$ cat config.mk
export PLATFORM = ihp-sg13g2
export DESIGN_NAME = lock_reset_sequencer
export DESIGN_NICKNAME = d
export VERILOG_FILES = /design/src/rtl/lock_reset_sequencer.sv
export SDC_FILE = /design/constraint.sdc
export NUM_CORES = 1
export LEC_CHECK = 0
export BUFFER_PORTS_ARGS = -buffer_cell sg13g2_buf_1
export CAP_MARGIN = 20
export CORE_ASPECT_RATIO = 1.5
export CORE_UTILIZATION = 23
export DETAILED_ROUTE_END_ITERATION = 12
export PLACE_DENSITY = 0.48
export SYNTH_ARGS = -nofsm -noshare
export SYNTH_HDL_FRONTEND = slang
export SYNTH_SLANG_ARGS = --single-unit
$ cat constraint.sdc
create_clock -name clk -period 0.9 [get_ports clk]
set_input_delay 0.225 -clock clk [delete_from_list [all_inputs] [get_ports clk]]
set_output_delay 0.225 -clock clk [all_outputs]
set_load 0.01 [all_outputs]
$ cat src/rtl/lock_reset_sequencer.sv
// Lock-qualified reset sequencer: synchronises PLL lock, waits for a stable
// settle window, then releases active-low domain resets one after another.
module lock_reset_sequencer #(
  parameter int NUM_OUT        = 4,
  parameter int SYNC_STAGES    = 2,
  parameter int SETTLE_CYCLES  = 1024,
  parameter int STAGGER_CYCLES = 16,
  parameter int CNT_W          = 8
) (
  input  logic               clk,
  input  logic               rst,
  input  logic               locked_in,
  input  logic               soft_rst,
  output logic [NUM_OUT-1:0] rstn_out,
  output logic               ready,
  output logic               lost_lock,
  output logic [CNT_W-1:0]   loss_count,
  output logic [2:0]         state_o
);

  localparam int REL_SPAN = (NUM_OUT - 1) * STAGGER_CYCLES + 1;
  localparam int CNT_MAX  = (SETTLE_CYCLES > REL_SPAN) ? SETTLE_CYCLES : REL_SPAN;
  localparam int CW       = $clog2(CNT_MAX + 1);
  localparam logic [CW-1:0] SETTLE_LAST = CW'(SETTLE_CYCLES - 1);

  typedef enum logic [1:0] {
    WAIT_LOCK = 2'd0,
    SETTLE    = 2'd1,
    RELEASE   = 2'd2,
    RUN       = 2'd3
  } state_t;

  state_t                 state_q, state_d;
  logic [SYNC_STAGES-1:0] sync_q, sync_d;
  logic [CW-1:0]          cnt_q, cnt_d;
  logic [NUM_OUT-1:0]     rstn_q, rstn_d;
  logic                   ready_q, ready_d;
  logic                   lost_q, lost_d;
  logic [CNT_W-1:0]       loss_q, loss_d;

  logic                   lock_s;
  logic [NUM_OUT-1:0]     rel_hit;

  assign lock_s = sync_q[SYNC_STAGES-1];

  // Bit gi of the reset vector is due when the release counter reaches gi*STAGGER.
  generate
    for (genvar gi = 0; gi < NUM_OUT; gi++) begin : g_rel_hit
      localparam logic [CW-1:0] HIT_AT = CW'(gi * STAGGER_CYCLES);
      assign rel_hit[gi] = (cnt_q == HIT_AT);
    end
  endgenerate

  always_comb begin
    sync_d  = {sync_q[SYNC_STAGES-2:0], locked_in};
    state_d = state_q;
    cnt_d   = cnt_q;
    rstn_d  = rstn_q;
    ready_d = ready_q;
    lost_d  = 1'b0;
    loss_d  = loss_q;

    case (state_q)
      WAIT_LOCK: begin
        rstn_d  = '0;
        ready_d = 1'b0;
        cnt_d   = '0;
        if (lock_s) begin
          state_d = SETTLE;
        end
      end

      SETTLE: begin
        if (!lock_s) begin
          // Drop before any release is only a failed settle, not a loss event.
          state_d = WAIT_LOCK;
          cnt_d   = '0;
        end else if (soft_rst) begin
          state_d = SETTLE;
          cnt_d   = '0;
          rstn_d  = '0;
          ready_d = 1'b0;
        end else if (cnt_q == SETTLE_LAST) begin
          state_d = RELEASE;
          cnt_d   = '0;
        end else begin
          cnt_d = cnt_q + CW'(1);
        end
      end

      RELEASE, RUN: begin
        if (!lock_s) begin
          state_d = WAIT_LOCK;
          cnt_d   = '0;
          rstn_d  = '0;
          ready_d = 1'b0;
          lost_d  = 1'b1;
          if (loss_q != {CNT_W{1'b1}}) begin
            loss_d = loss_q + CNT_W'(1);
          end
        end else if (soft_rst) begin
          state_d = SETTLE;
          cnt_d   = '0;
          rstn_d  = '0;
          ready_d = 1'b0;
        end else if (state_q == RELEASE) begin
          rstn_d = rstn_q | rel_hit;
          if (rel_hit[NUM_OUT-1]) begin
            state_d = RUN;
            ready_d = 1'b1;
            cnt_d   = '0;
          end else begin
            cnt_d = cnt_q + CW'(1);
          end
        end
      end

      default: begin
        state_d = WAIT_LOCK;
        cnt_d   = '0;
        rstn_d  = '0;
        ready_d = 1'b0;
      end
    endcase
  end

  always_ff @(posedge clk) begin
    if (rst) begin
      state_q <= WAIT_LOCK;
      sync_q  <= '0;
      cnt_q   <= '0;
      rstn_q  <= '0;
      ready_q <= 1'b0;
      lost_q  <= 1'b0;
      loss_q  <= '0;
    end else begin
      state_q <= state_d;
      sync_q  <= sync_d;
      cnt_q   <= cnt_d;
      rstn_q  <= rstn_d;
      ready_q <= ready_d;
      lost_q  <= lost_d;
      loss_q  <= loss_d;
    end
  end

  assign rstn_out   = rstn_q;
  assign ready      = ready_q;
  assign lost_lock  = lost_q;
  assign loss_count = loss_q;
  assign state_o    = {1'b0, state_q};

endmodule

==> results_dict.tcl <==
set metrics [dict create \
    outcome "finished, violations left" \
    violations "negative setup slack" \
    synth_cell_types 27 \
    power.leakage_nw 471 \
    cts.clk_slew.worst_paths_ns 0.04 \
    yosysTopAreaCellShare_pct 52.6 \
    ys.warnings.count 1 \
    num_tap_cells 0 \
    io_pins 21 \
    drtPass1Iterations 4 \
    slew_violations 0 \
    yosys-top-cells-count "dfrbpq_1, o21ai_1, nand2_1, a21oi_1, nor2_1" \
    root_buffer "buf_4" \
    cts_made_buffers 9 \
    r2r-start "cnt_q[1]" \
    avgSynthCellArea_um2 16.5 \
    min-delay-start "locked_in" \
    grt_pass1_wl_um 8660 \
    ys.flop_type "dfrbpq_1" \
    port-buffer-count 19 \
    hold-path-endpoint "sync_q[0]" \
    power.switching_uw 378 \
    rrSetupSlack_ns -0.12 \
    arrival_ns 1.13 \
    fmaxAchievable_mhz 978 \
    track_usage_pct 3.82 \
    min_path_type "in2reg" \
    initial_core_util_pct 23.9 \
    irDropWorstVdd_mv 4.93 \
    core.rowCount 34 \
    drv_fanout 0 \
    drive_gt1_share_pct 26.7 \
    rsz0062_at_grt "true" \
    wirelength_um 5520 \
    h-tree-depth 3 \
    die_y_um 168 \
    setup_slack_ns -0.123 \
    wl_per_cell_um 19.6 \
    path_class "reg2reg" \
    crit_path_end_kind "flip-flop" \
    min_path_cells 2 \
    layout-area-overhead-vs-synth_pct 46.1 \
    synth_top_area_cell "dfrbpq_1" \
    worst_clock_skew_ns 0.00635 \
    r2r_cells 5 \
    yosysMostFrequentCell "dfrbpq_1" \
    finalHoldViolCount 0 \
    stdcell_count 281 \
    ys_seq_area_share_pct 52.6 \
    path_max_fanout 2 \
    dp_worst_setup_slack_ns -0.195 \
    dp_cells 259 \
    required_ns 1.00 \
    p_seq_share_pct 68.9 \
    dp_hpwl_um 4250 \
    place_congestion 0.482 \
    vias 1396 \
    drc 0 \
    core_area_um2 11300 \
    fin_nets 283 \
    swShare_pct 14.9 \
    relSlewSlack_pct 93.4 \
    grt_remaining_overflow 0 \
    r2r_end "state_q[0]" \
    dieArea_um2 20700 \
    period_share_pct 114 \
    drv_cap 0 \
    cts_tree "done" \
    pwr-share-clk_pct 28.6 \
    cts_num_sinks 29 \
    worst_pin_slew_ns 0.165 \
    powerDensity_nw_per_um2 644 \
    combPwrFrac_pct 2.5 \
    drt_iter0_drc 42 \
    crit_path_start_kind "flip-flop" \
    setup_viol 20 \
    synth_seq_cells 29 \
    diodes 0 \
    synth_top_cells_by_area "dfrbpq_1, o21ai_1, or3_1" \
    clk-insertion-delay-late_ns 0.22 \
    ant_nets 0 \
    period_minus_slack_ns 1.02 \
    synth.cell_area_um2 2700 \
    synthCells 164 \
    intPower_mw 2.16 \
    grt_max_degree 9 \
    cts_hold_buffers 0 \
    antenna_found_initial 0 \
    clockBufferDepth 2 \
    grt_pass1_vias 1426 \
    die_w_um 123 \
    viasPerCell 4.97 \
]
==> per-stage QoR <==
step           setup TNS [ns]  instance area (um2)  util [%]  total power [mW]  hold WS, ns
6_report                -1.19                 3940      34.9              2.54        0.152
5_1_grt                 -2.84                 3940      34.9              2.64        0.140
4_1_cts                 -1.39                 3800      33.6              2.57        0.142
3_5_place_dp            -2.72                 3470      30.7              1.82        0.253
3_3_place_gp            -2.53                 3470      30.7              1.82        0.249
2_1_floorplan          -0.461                 2950         -              1.80        0.246
==> worst max path at each step <==
stage	from	slack, ns	to	depth (start not counted)
floorplan	loss_count[2]	-0.10	loss_count[1]	4
global placement	soft_rst	-0.18	cnt_q[3]	7
detailed placement	soft_rst	-0.19	cnt_q[3]	7
CTS	sync_q[1]	-0.13	rstn_out[3]	5
global route	state_q[1]	-0.20	rstn_out[3]	7
finish	cnt_q[1]	-0.12	state_q[0]	5
==> cells in the final DEF (no fill, tap or decap), drive strengths merged, types with 4 or more instances in the layout <==
master  netlist  layout
buf           4      90
tiehi         1      29
dfrbpq       29      29
o21ai        17      17
nand2        15      15
a21oi        14      14
nor2         13      13
inv           9      12
or3          11      11
nand2b        6       6
nand3         6       6
or4           5       5
nor2b         5       5
nand4         4       4
==> layer usage <==
layer | global-route usage [%] | share of wire [%] | vias to the layer above | wire (um)
Metal1 | - | - | 800 | -
Metal2 | 10.4 | 60 | 574 | 3320
Metal3 | 5.51 | 38 | 22 | 2090
Metal4 | 0 | 2.0 | 0 | 110
Metal5 | 0 | 0 | - | 0
==> kinds of logic (layout without fill, tap and decap cells) <==
| group | after synthesis | count (layout) | synth area share [%] |
|---|---|---|---|
| buffers and inverters | 13 | 102 | 2.96 |
| AO/OA/AOI/OAI | 35 | 35 | 12.3 |
| XOR/XNOR | 3 | 3 | 1.61 |
| other | 2 | 30 | 0.538 |
| flip-flops | 29 | 29 | 52.6 |
| AND/OR/NAND/NOR | 79 | 79 | 28.0 |
| multiplexers | 3 | 3 | 2.02 |
==> worst max-delay path, cell delays in order (launching register included) <==
cell      delay [ns]
dfrbpq_2        0.19
buf_8           0.07
or4_1           0.20
or4_1           0.19
a221oi_1        0.17
nand2b_1        0.10
==> state kept, by name (all words and copies together), names as in the netlist <==
name        count
state_q         2
ready           1
lost_lock       1
rstn_out        4
cnt_q          11
loss_count      8
sync_q          2
==> power by group through the flow <==
stage	registers (mW)	clock network, mW	logic [mW]
after floorplan	1.77	0	0.0276
after detailed placement	1.77	0	0.0507
after global routing	1.75	0.818	0.0702
after global placement	1.77	0	0.0507
after CTS	1.75	0.769	0.0563
final	1.75	0.728	0.0623
==> layout make-up <==
type / count / area [um2]
Fill cell: 768 / 7340
Sequential cell: 29 / 1450
Multi-Input combinational cell: 120 / 1280
Timing Repair Buffer: 80 / 789
Tie cell: 30 / 218
Clock buffer: 10 / 138
Inverter: 9 / 50.8
Clock inverter: 3 / 16.3
==> timing repair <==
item / 4_1_cts / 5_1_grt
gates resized for setup: 26 / 26
pin swaps: 17 / 18
setup buffers: 6 / 3
endpoints found under the hold margin: 0 / 0
endpoints found under the setup margin: 26 / 31
No activity file was read; power rests on OpenSTA's default activity.
